<file path="config.mk">
export PLATFORM = asap7
export DESIGN_NAME = dunit_ctrl
export DESIGN_NICKNAME = d
export VERILOG_FILES = /design/src/rtl/dunit_ctrl.sv
export SDC_FILE = /design/constraint.sdc
export NUM_CORES = 1
export LEC_CHECK = 0
export BUFFER_PORTS_ARGS = -buffer_cell BUFx2_ASAP7_75t_R
export CAP_MARGIN = 20
export CORE_MARGIN = 1.2
export CORE_UTILIZATION = 28
export CORNER = BC
export DETAILED_ROUTE_END_ITERATION = 8
export GPL_TIMING_DRIVEN = 0
export HOLD_SLACK_MARGIN = 3.0
export PLACE_DENSITY = 0.45
export SLEW_MARGIN = 40
export SYNTH_ARGS = -nofsm -noshare
export SYNTH_HDL_FRONTEND = slang
export SYNTH_SLANG_ARGS = --single-unit
</file>
<file path="constraint.sdc">
# times in ps, capacitances in fF
create_clock -name i_clk -period 436 [get_ports i_clk]
set_input_delay 21.8 -clock i_clk [delete_from_list [all_inputs] [get_ports i_clk]]
set_output_delay 21.8 -clock i_clk [all_outputs]
set_load 3 [all_outputs]
</file>
<file path="src/rtl/dunit_ctrl.sv">
// dunit_ctrl: host-link debug controller that loads, runs/steps and dumps the MIPS pipeline.
// Define DUNIT_MEM_DUMP_EN to append a data-memory dump after the register dump.
module dunit_ctrl #(
    parameter int NB_REG      = 32,
    parameter int NB_BYTE     = 8,
    parameter int N_REGS      = 32,
    parameter int RUN_TIMEOUT = 1024,
    parameter int MEM_WORDS   = 16
) (
    input  logic              i_clk,
    input  logic              i_reset,
    input  logic [NB_BYTE-1:0] i_rx_data,
    input  logic              i_rx_valid,
    output logic [NB_BYTE-1:0] o_tx_data,
    output logic              o_tx_valid,
    input  logic              i_tx_ready,
    input  logic              i_halt,
    output logic              o_dunit_clk_en,
    output logic              o_dunit_reset_pc,
    output logic              o_dunit_w_mem,
    output logic [NB_REG-1:0] o_dunit_addr,
    output logic [NB_REG-1:0] o_dunit_data_if,
    input  logic [NB_REG-1:0] i_dunit_reg,
    input  logic [NB_REG-1:0] i_dunit_mem_data,
    output logic [3:0]        o_state
);

    localparam int BPW = NB_REG / NB_BYTE;
    localparam int BW  = $clog2(BPW);
    localparam int IW  = $clog2((N_REGS > MEM_WORDS) ? N_REGS : MEM_WORDS) + 1;

    localparam logic [BW-1:0] LAST_BYTE = BW'(BPW - 1);
    localparam logic [IW-1:0] LAST_REG  = IW'(N_REGS - 1);
    localparam logic [15:0]   RUN_LAST  = 16'(RUN_TIMEOUT - 1);

    localparam logic [NB_BYTE-1:0] CMD_LOAD = NB_BYTE'(8'h4C);
    localparam logic [NB_BYTE-1:0] CMD_CONT = NB_BYTE'(8'h43);
    localparam logic [NB_BYTE-1:0] CMD_STEP = NB_BYTE'(8'h53);
    localparam logic [NB_BYTE-1:0] CMD_RPC  = NB_BYTE'(8'h52);
    localparam logic [NB_BYTE-1:0] ACK      = NB_BYTE'(8'h4B);
    localparam logic [NB_BYTE-1:0] ST_HALT  = NB_BYTE'(8'h48);
    localparam logic [NB_BYTE-1:0] ST_TMO   = NB_BYTE'(8'h54);
    localparam logic [NB_BYTE-1:0] ST_STEP  = NB_BYTE'(8'h53);

    typedef enum logic [3:0] {
        IDLE        = 4'd0,
        LD_CNT      = 4'd1,
        LD_BYTE     = 4'd2,
        LD_WRITE    = 4'd3,
        RUN         = 4'd4,
        STEP        = 4'd5,
        DUMP_ADDR   = 4'd6,
        DUMP_WAIT   = 4'd7,
        DUMP_SEND   = 4'd8,
        SEND_ACK    = 4'd9,
        SEND_STATUS = 4'd10,
        RST_PC      = 4'd11
    } state_t;

    state_t              state;
    logic [NB_BYTE-1:0]  tx_data;
    logic                tx_valid;
    logic                clk_en;
    logic                reset_pc;
    logic                w_mem;
    logic [NB_REG-1:0]   addr;
    logic [NB_REG-1:0]   data_if;
    logic [NB_BYTE-1:0]  n_words;
    logic [NB_BYTE-1:0]  word_idx;
    logic [BW-1:0]       byte_idx;
    logic [15:0]         run_cnt;
    logic [IW-1:0]       dump_idx;
    logic [NB_REG-1:0]   dump_word;
    logic [NB_REG-1:0]   dump_src;
    logic                last_item;
    logic                more_mem;

`ifdef DUNIT_MEM_DUMP_EN
    localparam logic [IW-1:0] LAST_MEM = IW'(MEM_WORDS - 1);
    logic dump_mem;

    assign dump_src  = dump_mem ? i_dunit_mem_data : i_dunit_reg;
    assign last_item = dump_mem ? (dump_idx == LAST_MEM) : (dump_idx == LAST_REG);
    assign more_mem  = ~dump_mem;
`else
    logic unused_mem;

    assign dump_src   = i_dunit_reg;
    assign last_item  = (dump_idx == LAST_REG);
    assign more_mem   = 1'b0;
    assign unused_mem = ^i_dunit_mem_data;
`endif

    always_ff @(posedge i_clk or negedge i_reset) begin
        if (!i_reset) begin
            state     <= IDLE;
            tx_data   <= '0;
            tx_valid  <= 1'b0;
            clk_en    <= 1'b0;
            reset_pc  <= 1'b0;
            w_mem     <= 1'b0;
            addr      <= '0;
            data_if   <= '0;
            n_words   <= '0;
            word_idx  <= '0;
            byte_idx  <= '0;
            run_cnt   <= '0;
            dump_idx  <= '0;
            dump_word <= '0;
`ifdef DUNIT_MEM_DUMP_EN
            dump_mem  <= 1'b0;
`endif
        end else begin
            case (state)
                IDLE: begin
                    if (i_rx_valid) begin
                        case (i_rx_data)
                            CMD_LOAD: begin
                                reset_pc <= 1'b1;
                                state    <= LD_CNT;
                            end
                            CMD_CONT: begin
                                clk_en  <= 1'b1;
                                run_cnt <= '0;
                                state   <= RUN;
                            end
                            CMD_STEP: begin
                                clk_en <= 1'b1;
                                state  <= STEP;
                            end
                            CMD_RPC: begin
                                reset_pc <= 1'b1;
                                state    <= RST_PC;
                            end
                            default: ;
                        endcase
                    end
                end
                RST_PC: begin
                    reset_pc <= 1'b0;
                    tx_data  <= ACK;
                    tx_valid <= 1'b1;
                    state    <= SEND_ACK;
                end
                LD_CNT: begin
                    if (i_rx_valid) begin
                        n_words  <= i_rx_data;
                        word_idx <= '0;
                        byte_idx <= '0;
                        if (i_rx_data == '0) begin
                            reset_pc <= 1'b0;
                            tx_data  <= ACK;
                            tx_valid <= 1'b1;
                            state    <= SEND_ACK;
                        end else begin
                            state <= LD_BYTE;
                        end
                    end
                end
                LD_BYTE: begin
                    if (i_rx_valid) begin
                        data_if <= {data_if[NB_REG-NB_BYTE-1:0], i_rx_data};
                        if (byte_idx == LAST_BYTE) begin
                            w_mem <= 1'b1;
                            addr  <= NB_REG'({word_idx, 2'b00});
                            state <= LD_WRITE;
                        end else begin
                            byte_idx <= byte_idx + BW'(1);
                        end
                    end
                end
                LD_WRITE: begin
                    w_mem <= 1'b0;
                    if (word_idx == n_words - NB_BYTE'(1)) begin
                        reset_pc <= 1'b0;
                        tx_data  <= ACK;
                        tx_valid <= 1'b1;
                        state    <= SEND_ACK;
                    end else begin
                        word_idx <= word_idx + NB_BYTE'(1);
                        byte_idx <= '0;
                        state    <= LD_BYTE;
                    end
                end
                RUN: begin
                    if (i_halt) begin
                        clk_en   <= 1'b0;
                        tx_data  <= ST_HALT;
                        tx_valid <= 1'b1;
                        state    <= SEND_STATUS;
                    end else if (run_cnt == RUN_LAST) begin
                        clk_en   <= 1'b0;
                        tx_data  <= ST_TMO;
                        tx_valid <= 1'b1;
                        state    <= SEND_STATUS;
                    end else begin
                        run_cnt <= run_cnt + 16'd1;
                    end
                end
                STEP: begin
                    clk_en   <= 1'b0;
                    tx_data  <= ST_STEP;
                    tx_valid <= 1'b1;
                    state    <= SEND_STATUS;
                end
                SEND_ACK: begin
                    if (i_tx_ready) begin
                        tx_valid <= 1'b0;
                        state    <= IDLE;
                    end
                end
                SEND_STATUS: begin
                    if (i_tx_ready) begin
                        tx_valid <= 1'b0;
                        dump_idx <= '0;
                        addr     <= '0;
`ifdef DUNIT_MEM_DUMP_EN
                        dump_mem <= 1'b0;
`endif
                        state    <= DUMP_ADDR;
                    end
                end
                DUMP_ADDR: state <= DUMP_WAIT;
                DUMP_WAIT: begin
                    dump_word <= dump_src;
                    tx_data   <= dump_src[NB_REG-1 -: NB_BYTE];
                    tx_valid  <= 1'b1;
                    byte_idx  <= '0;
                    state     <= DUMP_SEND;
                end
                DUMP_SEND: begin
                    // bytes go out back-to-back; dump_word shifts so the next byte is always at the top
                    if (i_tx_ready) begin
                        if (byte_idx == LAST_BYTE) begin
                            tx_valid <= 1'b0;
                            if (!last_item) begin
                                dump_idx <= dump_idx + IW'(1);
                                addr     <= NB_REG'(dump_idx + IW'(1));
                                state    <= DUMP_ADDR;
                            end else if (more_mem) begin
                                dump_idx <= '0;
                                addr     <= '0;
`ifdef DUNIT_MEM_DUMP_EN
                                dump_mem <= 1'b1;
`endif
                                state    <= DUMP_ADDR;
                            end else begin
                                addr  <= '0;
                                state <= IDLE;
                            end
                        end else begin
                            byte_idx  <= byte_idx + BW'(1);
                            tx_data   <= dump_word[NB_REG-NB_BYTE-1 -: NB_BYTE];
                            dump_word <= dump_word << NB_BYTE;
                        end
                    end
                end
                default: state <= IDLE;
            endcase
        end
    end

    // halt must stop the pipeline in the very cycle it is observed, so it gates the registered enable
    assign o_dunit_clk_en   = clk_en & ~((state == RUN) & i_halt);
    assign o_tx_data        = tx_data;
    assign o_tx_valid       = tx_valid;
    assign o_dunit_reset_pc = reset_pc;
    assign o_dunit_w_mem    = w_mem;
    assign o_dunit_addr     = addr;
    assign o_dunit_data_if  = data_if;
    assign o_state          = state;

endmodule
</file>
<file path="asap7_excerpts/config.mk">
# Excerpt of asap7/config.mk
# A value set with ?= is a default, which the design's own settings replace.
export DONT_USE_CELLS          = *x1p*_ASAP7* *xp*_ASAP7*
export DONT_USE_CELLS          += SDF* ICG*
export IO_PLACER_H             ?= M4
export IO_PLACER_V             ?= M5
export MIN_ROUTING_LAYER       ?= M2
export MIN_CLK_ROUTING_LAYER   ?= M4
export MAX_ROUTING_LAYER       ?= M7
</file>
<file path="asap7_excerpts/tech.lef">
# Excerpt of asap7/lef/asap7_tech_1x_201209.lef
LAYER M1
  TYPE ROUTING ;
  DIRECTION VERTICAL ;
  PITCH 0.036 ;
  WIDTH 0.018 ;
END M1
LAYER M2
  TYPE ROUTING ;
  DIRECTION HORIZONTAL ;
  WIDTH 0.018 ;
  PITCH 0.045 0.036 ;
END M2
LAYER M3
  TYPE ROUTING ;
  DIRECTION VERTICAL ;
  PITCH 0.036 ;
  WIDTH 0.018 ;
END M3
LAYER M4
  TYPE ROUTING ;
  DIRECTION HORIZONTAL ;
  PITCH 0.048 ;
  WIDTH 0.024 ;
END M4
LAYER M5
  TYPE ROUTING ;
  DIRECTION VERTICAL ;
  PITCH 0.048 ;
  WIDTH 0.024 ;
END M5
LAYER M6
  TYPE ROUTING ;
  DIRECTION HORIZONTAL ;
  PITCH 0.064 ;
  WIDTH 0.032 ;
END M6
LAYER M7
  TYPE ROUTING ;
  DIRECTION VERTICAL ;
  PITCH 0.064 ;
  WIDTH 0.032 ;
  TYPE ROUTING ;
  DIRECTION VERTICAL ;
END M7
# Excerpt of asap7/lef/asap7sc7p5t_28_R_1x_220121a.lef
SITE asap7sc7p5t
  CLASS CORE ;
  SIZE 0.054 BY 0.270 ;
END asap7sc7p5t
</file>
<file path="asap7_excerpts/setRC.tcl">
# Excerpt of asap7/setRC.tcl
# kohm/um and fF/um, for estimates until the routed wires are extracted.
set_layer_rc -layer M2 -resistance 4.62311E-02 -capacitance 1.84542E-01
set_layer_rc -layer M3 -resistance 3.63251E-02 -capacitance 1.53955E-01
set_layer_rc -layer M4 -resistance 2.03083E-02 -capacitance 1.89434E-01
set_layer_rc -layer M5 -resistance 1.93005E-02 -capacitance 1.71593E-01
set_layer_rc -layer M6 -resistance 1.18619E-02 -capacitance 1.76146E-01
set_layer_rc -layer M7 -resistance 1.25311E-02 -capacitance 1.47030E-01
set_wire_rc -signal -resistance 3.23151E-02 -capacitance 1.73323E-01
set_wire_rc -clock -resistance 5.13971E-02 -capacitance 1.44549E-01
</file>
<file path="asap7_excerpts/cells.lib">
/* An excerpt, not the whole library; the values are those that the flow read. It holds, for a
   selection of cell families, the type with the most total area after synthesis of run 1. Some
   cells of the worst setup path after synthesis of run 1 are included. Delay tables are given for
   some arcs of that path. Further tables are examples, with their first few index points only.
   Units and nominal conditions, the same in each file, are given once. Other cells, attributes and
   tables are omitted. */
/* asap7/lib/NLDM/asap7sc7p5t_AO_RVT_FF_nldm_211120.lib.gz */
library (asap7sc7p5t_AO_RVT_FF_nldm_211120) {
  delay_model : table_lookup;
  capacitive_load_unit (1,ff);
  leakage_power_unit : "1pW";
  time_unit : "1ps";
  voltage_unit : "1V";
  nom_temperature : 0;
  nom_voltage : 0.77;
  operating_conditions (PVT_0P77V_0C) {
    process : 1;
    temperature : 0;
    voltage : 0.77;
  }
  cell (AOI21x1_ASAP7_75t_R) {
    area : 0.11664;
    leakage_power () {
      value : 80.7926;
    }
    pin (Y) {
      direction : output;
      function : "(!A1 * !B) + (!A2 * !B)";
      max_capacitance : 23.04;
    }
    pin (A1) {
      direction : input;
      capacitance : 1.23979;
    }
    pin (A2) {
      direction : input;
      capacitance : 1.08977;
    }
    pin (B) {
      direction : input;
      capacitance : 1.24162;
    }
  }
}
/* asap7/lib/NLDM/asap7sc7p5t_OA_RVT_FF_nldm_211120.lib.gz */
library (asap7sc7p5t_OA_RVT_FF_nldm_211120) {
  cell (OA21x2_ASAP7_75t_R) {
    area : 0.10206;
    leakage_power () {
      value : 118.393;
    }
    pin (Y) {
      direction : output;
      function : "(A1 * B) + (A2 * B)";
      max_capacitance : 92.16;
    }
    pin (A1) {
      direction : input;
      capacitance : 0.618357;
    }
    pin (A2) {
      direction : input;
      capacitance : 0.64849;
    }
    pin (B) {
      direction : input;
      capacitance : 0.636321;
    }
  }
}
/* asap7/lib/NLDM/asap7sc7p5t_SIMPLE_RVT_FF_nldm_211120.lib.gz */
library (asap7sc7p5t_SIMPLE_RVT_FF_nldm_250407) {
  lu_table_template (delay_template_7x7) {
    variable_1 : input_net_transition;
    variable_2 : total_output_net_capacitance;
  }
  power_lut_template (power_template_7x7) {
    variable_1 : input_transition_time;
    variable_2 : total_output_net_capacitance;
  }
  cell (NAND2x1_ASAP7_75t_R) {
    area : 0.08748;
    cell_leakage_power : 73.0228;
    leakage_power () {
      value : 73.0228;
    }
    pin (Y) {
      direction : output;
      function : "(!A) + (!B)";
      max_capacitance : 46.08;
      internal_power () {
        related_pin : "B";
        rise_power (power_template_7x7) {
          index_1 ("5, 10, 20");
          index_2 ("0.72, 1.44");
          values ( \
            "0.258992, 0.283162", \
            "0.236216, 0.257186", \
            "0.228164, 0.240709" \
          );
        }
      }
    }
    pin (A) {
      direction : input;
      capacitance : 1.07898;
    }
    pin (B) {
      direction : input;
      capacitance : 1.08055;
    }
  }
  cell (OR5x1_ASAP7_75t_R) {
    area : 0.11664;
    pin (Y) {
      direction : output;
      function : "(A) + (B) + (C) + (D) + (E)";
      max_capacitance : 46.08;
      timing () {
        related_pin : "E";
        timing_sense : positive_unate;
        timing_type : combinational;
        cell_fall (delay_template_7x7) {
          index_1 ("5, 10, 20, 40, 80, 160, 320");
          index_2 ("0.72, 1.44, 2.88, 5.76, 11.52, 23.04, 46.08");
          values ( \
            "31.5083, 34.6834, 39.835, 48.3359, 63.0679, 90.3514, 143.77", \
            "32.3439, 35.5111, 40.6736, 49.1681, 63.9006, 91.1815, 144.6", \
            "33.7983, 36.968, 42.1233, 50.6051, 65.3382, 92.6386, 146.06", \
            "36.176, 39.3605, 44.5211, 53.0345, 67.7755, 95.0875, 148.482", \
            "39.1863, 42.4702, 47.7857, 56.4203, 71.3412, 98.781, 152.188", \
            "43.464, 46.8916, 52.3713, 61.2829, 76.4368, 104.05, 157.606", \
            "50.9656, 54.6716, 60.5459, 69.905, 85.5438, 113.487, 167.243" \
          );
        }
      }
    }
    pin (A) {
      direction : input;
      capacitance : 0.56734;
    }
    pin (B) {
      direction : input;
      capacitance : 0.522478;
    }
    pin (C) {
      direction : input;
      capacitance : 0.520474;
    }
    pin (D) {
      direction : input;
      capacitance : 0.52088;
    }
    pin (E) {
      direction : input;
      capacitance : 0.561649;
    }
  }
  cell (XOR2x2_ASAP7_75t_R) {
    area : 0.16038;
    pin (Y) {
      direction : output;
      function : "(A * !B) + (!A * B)";
      max_capacitance : 92.16;
      timing () {
        related_pin : "B";
        timing_sense : non_unate;
        timing_type : combinational;
        cell_rise (delay_template_7x7) {
          index_1 ("5, 10, 20, 40, 80, 160, 320");
          index_2 ("1.44, 2.88, 5.76, 11.52, 23.04, 46.08, 92.16");
          values ( \
            "23.7563, 26.3745, 30.8549, 38.8895, 54.2573, 84.6917, 145.422", \
            "25.3921, 28.0178, 32.4869, 40.5247, 55.8974, 86.3347, 147.082", \
            "28.3523, 30.9757, 35.4471, 43.4804, 58.8523, 89.293, 150.045", \
            "32.7811, 35.3928, 39.8584, 47.8967, 63.2699, 93.7107, 154.458", \
            "39.2371, 41.8523, 46.3264, 54.3679, 69.7531, 100.177, 160.907", \
            "48.7828, 51.403, 55.8866, 63.9474, 79.327, 109.777, 170.522", \
            "63.5591, 66.2051, 70.6985, 78.7952, 94.2042, 124.651, 185.44" \
          );
        }
      }
    }
    pin (A) {
      direction : input;
      capacitance : 0.995826;
    }
    pin (B) {
      direction : input;
      capacitance : 1.08174;
    }
  }
}
/* asap7/lib/NLDM/asap7sc7p5t_SEQ_RVT_FF_nldm_220123.lib */
library (asap7sc7p5t_SEQ_RVT_FF_nldm_220123) {
  lu_table_template (delay_template_7x7) {
    variable_1 : input_net_transition;
    variable_2 : total_output_net_capacitance;
  }
  power_lut_template (passive_power_template_7x1) {
    variable_1 : input_transition_time;
  }
  cell (DFFASRHQNx1_ASAP7_75t_R) {
    area : 0.37908;
    leakage_power () {
      value : 190.671;
    }
    pin (QN) {
      direction : output;
      function : "IQN";
      max_capacitance : 46.08;
      timing () {
        related_pin : "CLK";
        timing_sense : non_unate;
        timing_type : rising_edge;
        cell_fall (delay_template_7x7) {
          index_1 ("5, 10, 20, 40, 80, 160, 320");
          index_2 ("0.72, 1.44, 2.88, 5.76, 11.52, 23.04, 46.08");
          values ( \
            "36.5224, 40.4407, 46.7566, 56.3899, 71.9257, 99.6584, 153.253", \
            "38.0546, 41.9779, 48.2945, 57.9249, 73.4601, 101.169, 154.744", \
            "40.8568, 44.7739, 51.0991, 60.73, 76.2625, 103.966, 157.508", \
            "45.0069, 48.9207, 55.2367, 64.8754, 80.4174, 108.155, 161.747", \
            "50.5199, 54.4289, 60.7485, 70.3828, 85.9414, 113.695, 167.257", \
            "57.7569, 61.6462, 67.9493, 77.5765, 93.1119, 120.851, 174.49", \
            "66.8251, 70.6945, 76.9778, 86.5942, 102.135, 129.85, 183.41" \
          );
        }
      }
    }
    pin (CLK) {
      direction : input;
      capacitance : 0.503152;
      internal_power () {
        when : "(!D * !RESETN * !SETN * !QN)";
        rise_power (passive_power_template_7x1) {
          index_1 ("5, 10, 20");
          values ( \
            "0.3345, 0.32966, 0.324972" \
          );
        }
      }
    }
    pin (D) {
      direction : input;
      capacitance : 0.623429;
    }
    pin (RESETN) {
      direction : input;
      capacitance : 0.802909;
    }
    pin (SETN) {
      direction : input;
      capacitance : 1.16446;
    }
    ff (IQN,IQNN) {
      clear : "!SETN";
      clocked_on : "CLK";
      next_state : "!D";
      preset : "!RESETN";
    }
  }
}
</file>
# After elaboration in Yosys (flattened, before gate mapping)
# Cells that the tools add are included.
[totals]
reg_bits = 144
input_bits = 77
output_inout_bits = 80
elab_cells = 169
[op_classes]
add_sub_neg = 6
n_eq_ne = 40
mux = 75
bitwise_logic = 3
reduce_logical = 31
[ops]
columns = ["operator", "count"]
rows = [
  ["$mux 32", 5],
  ["$pmux 32 s3", 1],
  ["$mux 8", 9],
  ["$mux 16", 4],
  ["$pmux 8 s7", 1],
  ["$mux 24", 2],
  ["$mux 4", 12],
  ["$pmux 24 s2", 1],
  ["$pmux 4 s12", 1],
  ["$ne 2x2->1 const B", 17],
  ["$eq 8x7->1 const B", 4],
  ["$pmux 16 s2", 1],
  ["$mux 6", 4],
  ["$mux 1", 19],
  ["$add 16x1->16 const B", 1],
  ["$eq 16x10->1 const B", 1],
  ["$eq 4x3->1 const B", 4],
  ["$eq 4x4->1 const B", 4],
  ["$pmux 4 s4", 1],
  ["$pmux 8 s2", 1],
  ["$reduce_and 5->1", 3],
  ["$pmux 6 s2", 1],
  ["$reduce_and 6->1", 2],
  ["$mux 2", 5],
  ["38 further kinds", 51],
]

# Depth between registers and ports, before layout
# Gate-level depths: netlist of run 1.
[logic_depth]
word_depth = 5
mapped_depth = 10
ltp_nobuf = 6

# Least setup slack after synthesis of run 1
# Ideal clock, no wire load.
[synth_path]
path_type = "register -> register"
from = "register run_cnt[0]"
to = "register run_cnt[15]"
setup_ps = 14.5
arrival_time_ps = 221.1
required_time_ps = 421.5
path_slack_ps = 200.4
stages_incl_launch_ff = 7
path_buffers = 0
period_less_slack_ps = 235.6
path_cell_list = "DFFASRHQNx1 OR5x2 OR2x2 OR5x1 OR4x1 XOR2x2 AND2x4"
[synth_via]
elab_chain_cells = 4
word_cells_on_any_way = 7
cone_classes = "add/sub: 1; eq/ne: 2; mux: 3; reduce/logical: 1"
[synth_rtl]
columns = ["item", "line_no", "rtl"]
rows = [
  ["start: declaration", "71", "logic [15:0] run_cnt;"],
  ["start signal: assignment", "197", "run_cnt <= run_cnt + 16'd1;"],
  ["$add 16x1->16", "197", ""],
  ["$mux 16", "191", "end else if (run_cnt == RUN_LAST) begin"],
  ["$mux 16", "186", "if (i_halt) begin"],
  ["$pmux 16 s2", "114", "case (state)"],
]
# Parallel ways exist; a longest one is shown, timed or not. The select of a mux whose other input is x is not followed.
# A chain may end at the register's enable or synchronous reset.

# Worst setup path in the final report of run 1
[layout_path]
from = "register state[1] (netlist: o_state[1])"
to = "register dump_word[4]"
[layout_via]
elab_chain_cells = 3
word_cells_on_any_way = 7
cone_classes = "eq/ne: 4; mux: 1; reduce/logical: 2"
[layout_rtl]
columns = ["item", "line_no", "rtl"]
rows = [
  ["start: declaration", "60", "state_t state;"],
  ["start signal: assignment", "96", "state <= IDLE;"],
  ["start signal: assignment", "120", "state <= LD_CNT;"],
  ["start signal: assignment", "125", "state <= RUN;"],
  ["$eq 4x4->1 / $eq 4x3->1 (equally long branches)", "114", ""],
  ["$ne 2x2->1 (no source line) / $reduce_bool 2->1 (equally long branches)", "-", ""],
  ["$reduce_and 3->1 (no source line)", "-", ""],
  ["end signal: assignment", "225", "dump_word <= dump_src;"],
  ["end signal: assignment", "254", "dump_word <= dump_word << NB_BYTE;"],
  ["end: declaration", "73", "logic [NB_REG-1:0] dump_word;"],
]
# Parallel ways exist; a longest one is shown, timed or not.

# Use of the excerpt's cells after synthesis of run 1
[synth_cell_usage]
columns = ["cell", "count", "area_um2"]
rows = [
  ["DFFASRHQNx1", 122, 46.248],
  ["NAND2x1", 65, 5.686],
  ["OA21x2", 48, 4.899],
  ["AOI21x1", 40, 4.666],
  ["XOR2x2", 9, 1.443],
  ["OR5x1", 4, 0.467],
  ["other types (40)", 447, 40.328],
  ["all cells", 735, 103.737],
]

# Worst setup path after synthesis of run 1, arc by arc
# Ideal clock, no wire load.
[synth_launch]
path_type = "register -> register"
launch_clk_at_ps = 0.0
[synth_arcs]
columns = ["cell", "pins", "edge_in_out", "input_slew_ps", "fanout", "output_load_fF", "cell_delay_ps"]
rows = [
  ["DFFASRHQNx1", "CLK->QN", "rise->fall", 0.0, 5, 3.16, 46.2],
  ["OR5x2", "C->Y", "fall->fall", 28.2, 5, 3.41, 45.8],
  ["OR2x2", "A->Y", "fall->fall", 19.4, 4, 2.94, 22.5],
  ["OR5x1", "E->Y", "fall->fall", 11.8, 3, 2.37, 39.1],
  ["OR4x1", "D->Y", "fall->fall", 20.3, 1, 1.08, 29.2],
  ["XOR2x2", "B->Y", "fall->rise", 12.0, 1, 1.09, 25.3],
  ["AND2x4", "B->Y", "rise->rise", 8.0, 1, 0.62, 13.0],
]
[synth_path_end]
arrival_time_ps = 221.1
required_time_ps = 421.5
path_slack_ps = 200.4

==> results of run 1 <==
==> kinds of logic after synthesis <==
logic type                count (synthesis)
and+or+nand+nor                         225
AOI/OAI and AO/OA                       214
buffers and inverters                   155
DFF                                     122
xor gates and xnor gates                 17
other                                     2
==> per-stage QoR <==
step	power (uW)	cell area (um^2)	hold WS (ps)	utilization [%]	cells
3_3_place_gp	2160	121	38.0	33.5	1118
3_5_place_dp	2160	122	26.5	33.7	1120
5_1_grt	2810	135	3.12	37.1	1248
2_1_floorplan	1900	110	4.90	-	877
6_report	2700	135	6.21	37.1	1248
4_1_cts	2720	135	3.26	37.1	1248
==> routing by layer <==
| layer | vias to the layer above | track usage [%] | share of wire [%] |
|---|---|---|---|
| M4 | 105 | 2.02 | 5.3 |
| M2 | 4522 | 15.9 | 41 |
| M6 | 0 | 0 | 0 |
| M3 | 314 | 14.0 | 49 |
| M5 | 0 | 2.06 | 3.9 |
| M7 | - | 0 | 0 |
| M1 | 3080 | - | - |
==> area by class of cell <==
class                           instances  area [um^2]
Clock buffer                           25         4.90
Inverter                               95         4.21
Fill cell                            1917          228
Tie cell                              144         6.30
Sequential cell                       122         46.2
Tap cell                              140         4.08
Timing Repair Buffer                  199         15.0
Clock inverter                          7        0.612
Buffer                                 60         4.86
Multi-Input combinational cell        456         48.3
==> flip-flops by register name (all words and copies together), names as in the netlist <==
name              flops
run_cnt              16
o_dunit_w_mem         1
n_words               8
o_tx_data             8
o_dunit_data_if      32
o_dunit_reset_pc      1
dump_idx              6
dump_word            24
o_state               4
o_dunit_addr         10
byte_idx              2
o_tx_valid            1
clk_en                1
word_idx              8
==> power breakdown <==
part | total [uW] | internal (uW) | switching, uW
clock | 512 | 321 | 190
combinational | 1340 | 635 | 705
sequential | 850 | 685 | 165
==> what timing repair did <==
action | CTS | global route
gates resized for setup | 0 | 0
hold buffers | 96 | 0
endpoints found under the hold margin | 169 | 0
==> cells in the final DEF, fill, tap and decap left out, types with 16 or more instances in the layout <==
cell type and count:
OR3x1 29, NOR2x1 23, TIELOx1 22, OA21x2 48, AOI21x1 40, NAND2x1 65, OA211x2 26, OAI21x1 21
INVx1 92, AND2x2 29, BUFx10 16, BUFx2 244, TIEHIx1 122, AND3x1 24, AO21x1 40, DFFASRHQNx1 122
==> tightest hold or removal path: stages <==
cell and delay [ps]:
BUFx2 10, BUFx2 12, BUFx2 13, AOI22x1 7, BUFx2 13, AOI21x1 6
==> final timing paths <==
| check | from | to | cells after the start |
|---|---|---|---|
| setup reg to reg | o_state[1] | dump_word[4] | 9 |
| hold / removal | i_dunit_reg[29] | o_tx_data[5] | 6 |
| min in group asynchronous | i_reset | o_dunit_data_if[28] | 5 |
| max in group asynchronous | i_reset | o_dunit_addr[1] | 5 |
| hold reg to reg | o_dunit_addr[9] | o_dunit_addr[9] | 1 |
| setup / recovery | o_state[1] | dump_word[4] | 9 |
==> metrics.txt, run 1 <==
Slew headroom 66.4%; post-place setup slack 188 ps; slowest CP cell DFFASRHQNx1; post-CTS setup buffer count 0; number of synthesized register bits 122; most frequent cells after synthesis DFFASRHQNx1, INVx1, NAND2x1; Area contributors post-synth DFFASRHQNx1, NAND2x1, OA21x2, AOI21x1, INVx1; outcome finished clean; CP peak stage delay 48 ps; Clock Path Buffers 2; endpoints failing setup 0; yosys warns 1; Compound-Gate Fraction of Synth Area 23.5%; worst path bufs/invs 5; Synth area leader DFFASRHQNx1; Max FO, Critical Path 10; skew final 4.19 ps; Port Buf Inserts 101; Site Rows 70; largest net degree at the start of global routing 49; FMAX 3940 MHz; drt wl/cell 2.10 um; simple-gate share of the synthesized area 20.4%; number of global-route vias before repair 7,473; Post-Syn Instances 735; sequential area share after synthesis 44.6%; TritonCTS Buffers 17; family with the most delay on the worst path buffers and inverters; Boundary Pins 157; Async S/R FF share, synth 100%; initial core utilization 28.6%; core area 362 um^2; worst path required time 484 ps; die area 469 um^2; GRT Resource Usage Total 6.96%; peak supply drop 4770 uV; DRC Markers 0; minimum clock period 254 ps; Sink Count 122; routed vias 8,021; Startpoint Class register; ys flop type DFFASRHQNx1; post-synthesis xor/xnor area fraction 2.63%; wl on M2 1.09 mm; Max Cap Viol 0; Final TNS setup 0 ps; Setup crit end kind register; drt initial violations 154; Yosys top cell area share 44.6%; worst-margin pin slew 107 ps; Cell Chain, Critical Path BUFx2 -> NOR2x1 -> AND3x1 -> BUFx3 -> INVx1 -> AO21x1 -> BUFx3 -> AO32x1 -> BUFx2; critical path type reg -> reg; Clock Pin Slew Worst Setup and Hold Paths 13 ps; Lkg Pwr 0.0712 uW; Worst Hold Class in -> reg; Die X-Extent 21.6 um; max-slew violations 0; RSZ-0062 raised after global routing no; RePlAce Congestion 0.541; total global routing overflow 0; WL final 2.62 mm; Area Growth Syn to Fin 29.7%; Adder-Cell Fraction of Synth Area 0%; final period utilization 58.2%; Die Span Y 21.6 um; M3 wire len 1.29 mm; final hold viol count 0; CTS H-Tree Depth 4; fraction of layout cells with a size suffix above 1 39.3%; Unique masters post-synth 46; CTS tree built; mean number of vias per cell 6.43; M4 wire len 139 um; Final #Nets 1,172; clk root buf BUFx4; top-count cell post-synth DFFASRHQNx1; main combinational cell family by area after synthesis compound AO/OA/AOI/OAI gates; Avg Cell Area, Syn 0.141 um^2; PD cells 20,100 nW/um^2; arrival time worst endpoint 302 ps; Final ANT Viol Nets 0; Ant. Diodes 0; Setup WS post-layout 182 ps; first-pass GRT wire length 4.07 mm; 1st-pass router iterations 4; HPWL Detailed 1.95 mm; worst skew pair latency 64 ps; r2r setup slk 182 ps; Post-Syn Area 104 um^2
Power figures use the tool's default switching activity.
==> run 2, diff against run 1 <==
Settings changed: PLACE_DENSITY 0.45 to 0.46.
Clock period 436 ps to 220 ps, I/O delays scaled along.
==> run 2 against run 1 <==
Effect of this change:
- the run now ends with setup timing unresolved
- utilization increased by 3.2 points
- final area increased by 8.5%
- die area unchanged
- wire length increased by 7.4%
- sequential share of layout area decreased by 2.7 points
- via count increased by 6.5%
- global-route usage increased by 0.43 points
- count of clock-buffer cells in the layout increased by 2
- clock power increased by 99%
- fmax increased by 8.5%
- critical path depth unchanged
- sequential power increased by 94%
- critical path type unchanged
- largest cell class unchanged
==> metrics.txt, run 2 (synthesized netlist as in run 1, its figures left out) <==
fraction of layout cells with a size suffix above 1 46.0% (+6.8 points); Startpoint Class register; max-slew violations 0 (unchanged); GRT Resource Usage Total 7.38% (+0.43 points); net switching power figure 2190 uW (+110%); number of global-route vias before repair 7,968 (+6.6%); Setup WS post-layout -13.9 ps (-196 ps); total global routing overflow 0 (unchanged); RePlAce Congestion 0.557 (+2.9%); worst path required time 268 ps (-216 ps); Ant. Diodes 0 (unchanged); wl on M2 1.14 mm (+5.3%); final hold viol count 0 (unchanged); arrival time worst endpoint 282 ps (-20 ps); final period utilization 106% (+48 points); Comb pwr share 53.7% (+4.1 points); Switching Fraction 37.9% (-1.3 points); worst-margin pin slew 145 ps (+37.6 ps); Setup crit end kind register; critical path type reg -> reg; most frequent cells in the layout BUFx2, DFFASRHQNx1, TIEHIx1; FMAX 4270 MHz (+8.5%); mean number of vias per cell 6.32 (-1.7%); endpoints failing setup 18 (+18); Final #Nets 1,278 (+9.0%); peak supply drop 9140 uV (+92%); CTS H-Tree Depth 4 (unchanged); Clock Path Buffers 2 (unchanged); Max FO, Critical Path 7 (-3); worst skew pair latency 64 ps (about the same); Boundary Pins 157 (unchanged); clk root buf BUFx4; most common cell after layout, fill and taps aside BUFx2; M3 wire len 1.38 mm (+7.1%); Final Power 5780 uW (+110%); PD cells 39,500 nW/um^2 (+97%); HPWL Detailed 1.98 mm (+1.6%); Port Buf Inserts 101 (unchanged); core area 362 um^2 (unchanged); M4 wire len 190 um (+37%); final core occ 40.3% (+3.2 points); Clk network pwr share 17.7% (-1.2 points); M3 GRT Util 14.7% (+0.69 points); sequential power share 28.6% (-2.9 points); first-pass GRT wire length 4.27 mm (+5.0%); drt initial violations 147 (-4.5%); Worst Hold Class in -> reg; routing usage on M2 16.9% (+1.1 points); Sink Count 122 (unchanged); max FFs per register 32 (unchanged); largest net degree at the start of global routing 46 (-6.1%); DRC Markers 0 (unchanged); failing checks setup timing; Die Span Y 21.6 um (unchanged); CTS tree built; die area 469 um^2 (unchanged); grt M4 use 2.19% (+0.17 points); skew final 4.62 ps (+0.433 ps); WL final 2.81 mm (+7.4%); Slew headroom 54.7% (-12 points); Area Growth Syn to Fin 40.8%; RSZ-0062 raised after global routing yes; outcome finished, violations left; Site Rows 70 (unchanged); routed vias 8,545 (+6.5%); Max Cap Viol 0 (unchanged); Final ANT Viol Nets 0 (unchanged); Die X-Extent 21.6 um (unchanged); Lkg Pwr 0.0834 uW (+17%); Int Power 3590 uW (+120%); Clock Pin Slew Worst Setup and Hold Paths 11 ps (-2 ps); 1st-pass router iterations 3 (-1); GRT Max-Usage Layer M2; drt wl/cell 2.08 um (-0.88%); TritonCTS Buffers 17 (unchanged); minimum clock period 234 ps (-19.9 ps); initial core utilization 28.6% (unchanged)
## run 2: cell count changes in the layout (fill, tap and decap cells not counted), moves of 3 or more
cell,previous run,this run
AND2x2,29,25
AND2x4,2,6
AND3x1,24,21
AND4x1,11,8
AND4x2,0,3
AO21x1,40,37
AO21x2,1,4
BUFx2,244,269
BUFx3,8,67
BUFx4f,0,4
BUFx6f,5,22
## run 2: critical path: stages (launching register included)
cell         delay, ps
DFFASRHQNx1         44
BUFx3               19
BUFx6f              13
AND3x1              18
XNOR2x2             27
NAND2x1             11
OA31x2              34
BUFx3               20
OR4x1               13
OA21x2              16
## run 2: metrics by stage
stage	setup TNS [ps]	cells	hold WS (ps)	setup slack, ps	instance area, um^2
3_5_place_dp	-922	1120	21.2	-31.5	122
3_3_place_gp	-887	1118	27.1	-30.2	122
6_report	-145	1352	5.90	-13.9	146
2_1_floorplan	-15.9	877	-5.90	-7.87	110
5_1_grt	-269	1352	4.28	-18.7	146
4_1_cts	-102	1334	3.23	-10.1	144
## run 2: power groups by stage
stage                     clock network, uW  logic (uW)  registers, uW
after floorplan                           0        2120           1660
after global placement                    0        2580           1710
after detailed placement                  0        2590           1700
after CTS                              1040        3040           1660
after global routing                   1060        3240           1680
final                                  1020        3100           1650
## run 2: layout make-up
cell class | instances | area [um^2]
sequential | 122 | 46.2
timing repair buffer | 306 | 24.4
buffer | 59 | 5.72
inverter | 95 | 4.24
multi-input combinational | 456 | 49.6
fill | 1907 | 216
tap | 140 | 4.08
clock buffer | 27 | 5.25
tie | 144 | 6.30
clock inverter | 3 | 0.262
## run 2: per-layer routing
layer / share of wire (%) / up-vias
M4: 6.8 / 95
M7: 0 / -
M2: 41 / 4813
M3: 49 / 347
M6: 0 / 0
M1: - / 3290
M5: 3.5 / 0
## run 2: path summary, 6_finish.rpt
path	slack, ps	depth (start not counted)	endpoint	start
max	-14	9	o_tx_data[3]	n_words[1]
min	6	5	o_dunit_data_if[6]	i_rx_data[6]
max reg2reg	-14	9	o_tx_data[3]	n_words[1]
min reg2reg	38	1	o_dunit_addr[9]	o_dunit_addr[9]
max in group asynchronous	115	5	dump_word[13]	i_reset
min in group asynchronous	6	4	o_dunit_data_if[18]	i_reset
## run 2: timing repair
action,CTS,global route
pin swaps,31,21
setup buffers,49,17
endpoints found under the setup margin,66,84
hold buffers,133,0
hold endpoints to repair,175,0
resized for setup,40,21
gates cloned,3,1
==> run 3, diff against run 2 <==
Settings changed: BUFFER_PORTS_ARGS -buffer_cell BUFx2_ASAP7_75t_R to unset, DONT_BUFFER_PORTS set to 1, PLACE_DENSITY 0.46 to 0.42.
==> run 3 against run 2 <==
Effect of this change:
- fmax is 0.74% lower
- wire length rose by 4.6%
- utilization shrank 0.98 points
- final area down 2.4%
- critical path type unchanged
- count of clock-buffer cells in the layout fell by 6
- power is 5.2% lower
- non-clock buffer count shrank 48
- worst hold slack improved by 0.47 ps
- the flow still finishes with violations (setup timing)
- final cell count fell by 3.4%
- via count is 1.0% lower
- register-to-register slack got worse by 2 ps
==> metrics.txt, run 3 (synthesized netlist as in run 1, its figures left out) <==
post-place setup slack -31.6 ps (-0.0990 ps); HPWL Detailed 1.96 mm (-0.99%); Min Hold Slack 6.37 ps (+0.472 ps); fraction of layout cells with a size suffix above 1 44.2% (-1.9 points); drt wl/cell 2.25 um (+8.3%); mean number of vias per cell 6.48 (+2.5%); CTS tree built; Site Rows 70 (unchanged); DRC Markers 0 (unchanged); most common cell after layout, fill and taps aside BUFx2; worst-margin pin slew 155 ps (+10.1 ps); Clock Pin Slew Worst Setup and Hold Paths 12 ps (about the same); Max Cap Viol 0 (unchanged); largest net degree at the start of global routing 123 (+170%); M3 wire len 1.44 mm (+4.7%); Top Layer Used M5; Die X-Extent 21.6 um (unchanged); Final #Nets 1,230 (-3.8%); final hold viol count 0 (unchanged); die area 469 um^2 (unchanged); worst path required time 268 ps (about the same); Fillers 1,922 (+0.79%); worst skew pair latency 65 ps (about the same); endpoints failing setup 34 (+16); Slew headroom 51.5% (-3.2 points); max-slew violations 0 (unchanged); GRT Resource Usage Total 7.66% (+0.27 points); CTS H-Tree Depth 4 (unchanged); Lkg Pwr 0.0804 uW (-3.6%); Final Power 5480 uW (-5.2%); routed vias 8,459 (-1.0%); Final TNS setup -300 ps (-155 ps); Final ANT Viol Nets 0 (unchanged); wl on M2 1.16 mm (+1.5%); arrival time worst endpoint 284 ps (+2 ps); WL final 2.94 mm (+4.6%); skew final 5.69 ps (+1.07 ps); total global routing overflow 0 (unchanged); minimum clock period 236 ps (+1.73 ps); Area Growth Syn to Fin 37.4%; Setup crit end kind register; peak supply drop 9120 uV (-0.27%); RePlAce Congestion 0.545 (-2.2%); Hold Startpoint i_dunit_reg[30]; Clock Path Buffers 2 (unchanged); clk root buf BUFx4; max FFs per register 32 (unchanged); Ant. Diodes 0 (unchanged); Hold Path Depth 7 (+2); outcome finished, violations left; r2r setup slk -16 ps (-2 ps); R2R Path Start o_state[0]; M4 wire len 227 um (+19%); Non-Filler Instances 1,306 (-3.4%); Max FO, Critical Path 10 (+3); final period utilization 107% (+0.79 points); PD cells 38,400 nW/um^2 (-2.8%); most frequent cells in the layout BUFx2, DFFASRHQNx1, TIEHIx1; TritonCTS Buffers 17 (unchanged); FMAX 4240 MHz (-0.74%); r2r worst-path depth 8 (-1); first-pass GRT wire length 4.37 mm (+2.4%); hold endpoint o_tx_data[6]; Worst Hold Class in -> reg; Port Buf Inserts 0 (-100%); core area 362 um^2 (unchanged); number of global-route vias before repair 7,763 (-2.6%); initial core utilization 28.6% (unchanged); Boundary Pins 157 (unchanged); 1st-pass router iterations 4 (+1); drt initial violations 161 (+9.5%); Setup WS post-layout -15.7 ps (-1.73 ps); critical path type reg -> reg; Startpoint Class register; placed insts 1,017 (-9.2%); failing checks setup timing; Die Span Y 21.6 um (unchanged); RSZ-0062 raised after global routing yes; Sink Count 122 (unchanged); Reg2Reg Capture Point o_tx_data[3]
[run 3: how the worst max path moves through the flow]
stage               startpoint            to  slack (ps)  cells after the start
floorplan           run_cnt[2]   run_cnt[15]          -8                      6
global placement    o_state[1]  o_tx_data[3]         -32                      8
detailed placement  o_state[1]  o_tx_data[3]         -32                      8
CTS                 n_words[1]   word_idx[2]         -14                      8
global route        n_words[1]    o_state[3]         -21                      8
finish              o_state[0]  o_tx_data[3]         -16                      8
[run 3: critical path, stage by stage, from the launching register on]
cell         delay [ps]
DFFASRHQNx1          45
BUFx6f               21
INVx3                14
AND2x4               22
AO21x1               22
OR4x1                30
BUFx6f               17
NOR2x2               19
OA21x2               21
[run 3: routing by layer]
layer	vias up	global-route usage, %
M1	3195	-
M6	0	0
M7	-	0
M3	395	15.5
M5	0	2.10
M2	4766	17.0
M4	103	2.81
[run 3: timing repair]
action	CTS	global route
endpoints found under the hold margin	195	3
pin swaps	17	29
setup endpoints to repair	81	76
cloned	2	1
hold buffers	195	2
setup buffers	36	20
[run 3: final cells by class]
| type | count | area (um^2) | share of cell area [%] |
|---|---|---|---|
| clock buffer | 21 | 4.08 | 2.86 |
| multi-input combinational | 456 | 49.9 | 35.0 |
| tie | 144 | 6.30 | 4.42 |
| inverter | 95 | 4.27 | 3.00 |
| tap | 140 | 4.08 | 2.86 |
| buffer | 59 | 5.55 | 3.90 |
| sequential | 122 | 46.2 | 32.4 |
| clock inverter | 11 | 1.41 | 0.992 |
| timing repair buffer | 258 | 20.7 | 14.5 |
[run 3: per-stage QoR]
step	area, um^2	utilization, %
finish	143	39.3
global route	143	39.3
CTS	139	38.3
detailed placement	114	31.6
global placement	114	31.6
floorplan	110	-
[run 3: report_power, final]
group / switching (uW) / internal, uW / leakage (uW) / total, uW
Combinational: 1500 / 1380 / 0.0615 / 2870
Sequential: 300 / 1360 / 0.0143 / 1660
Clock: 397 / 549 / 0.00462 / 946
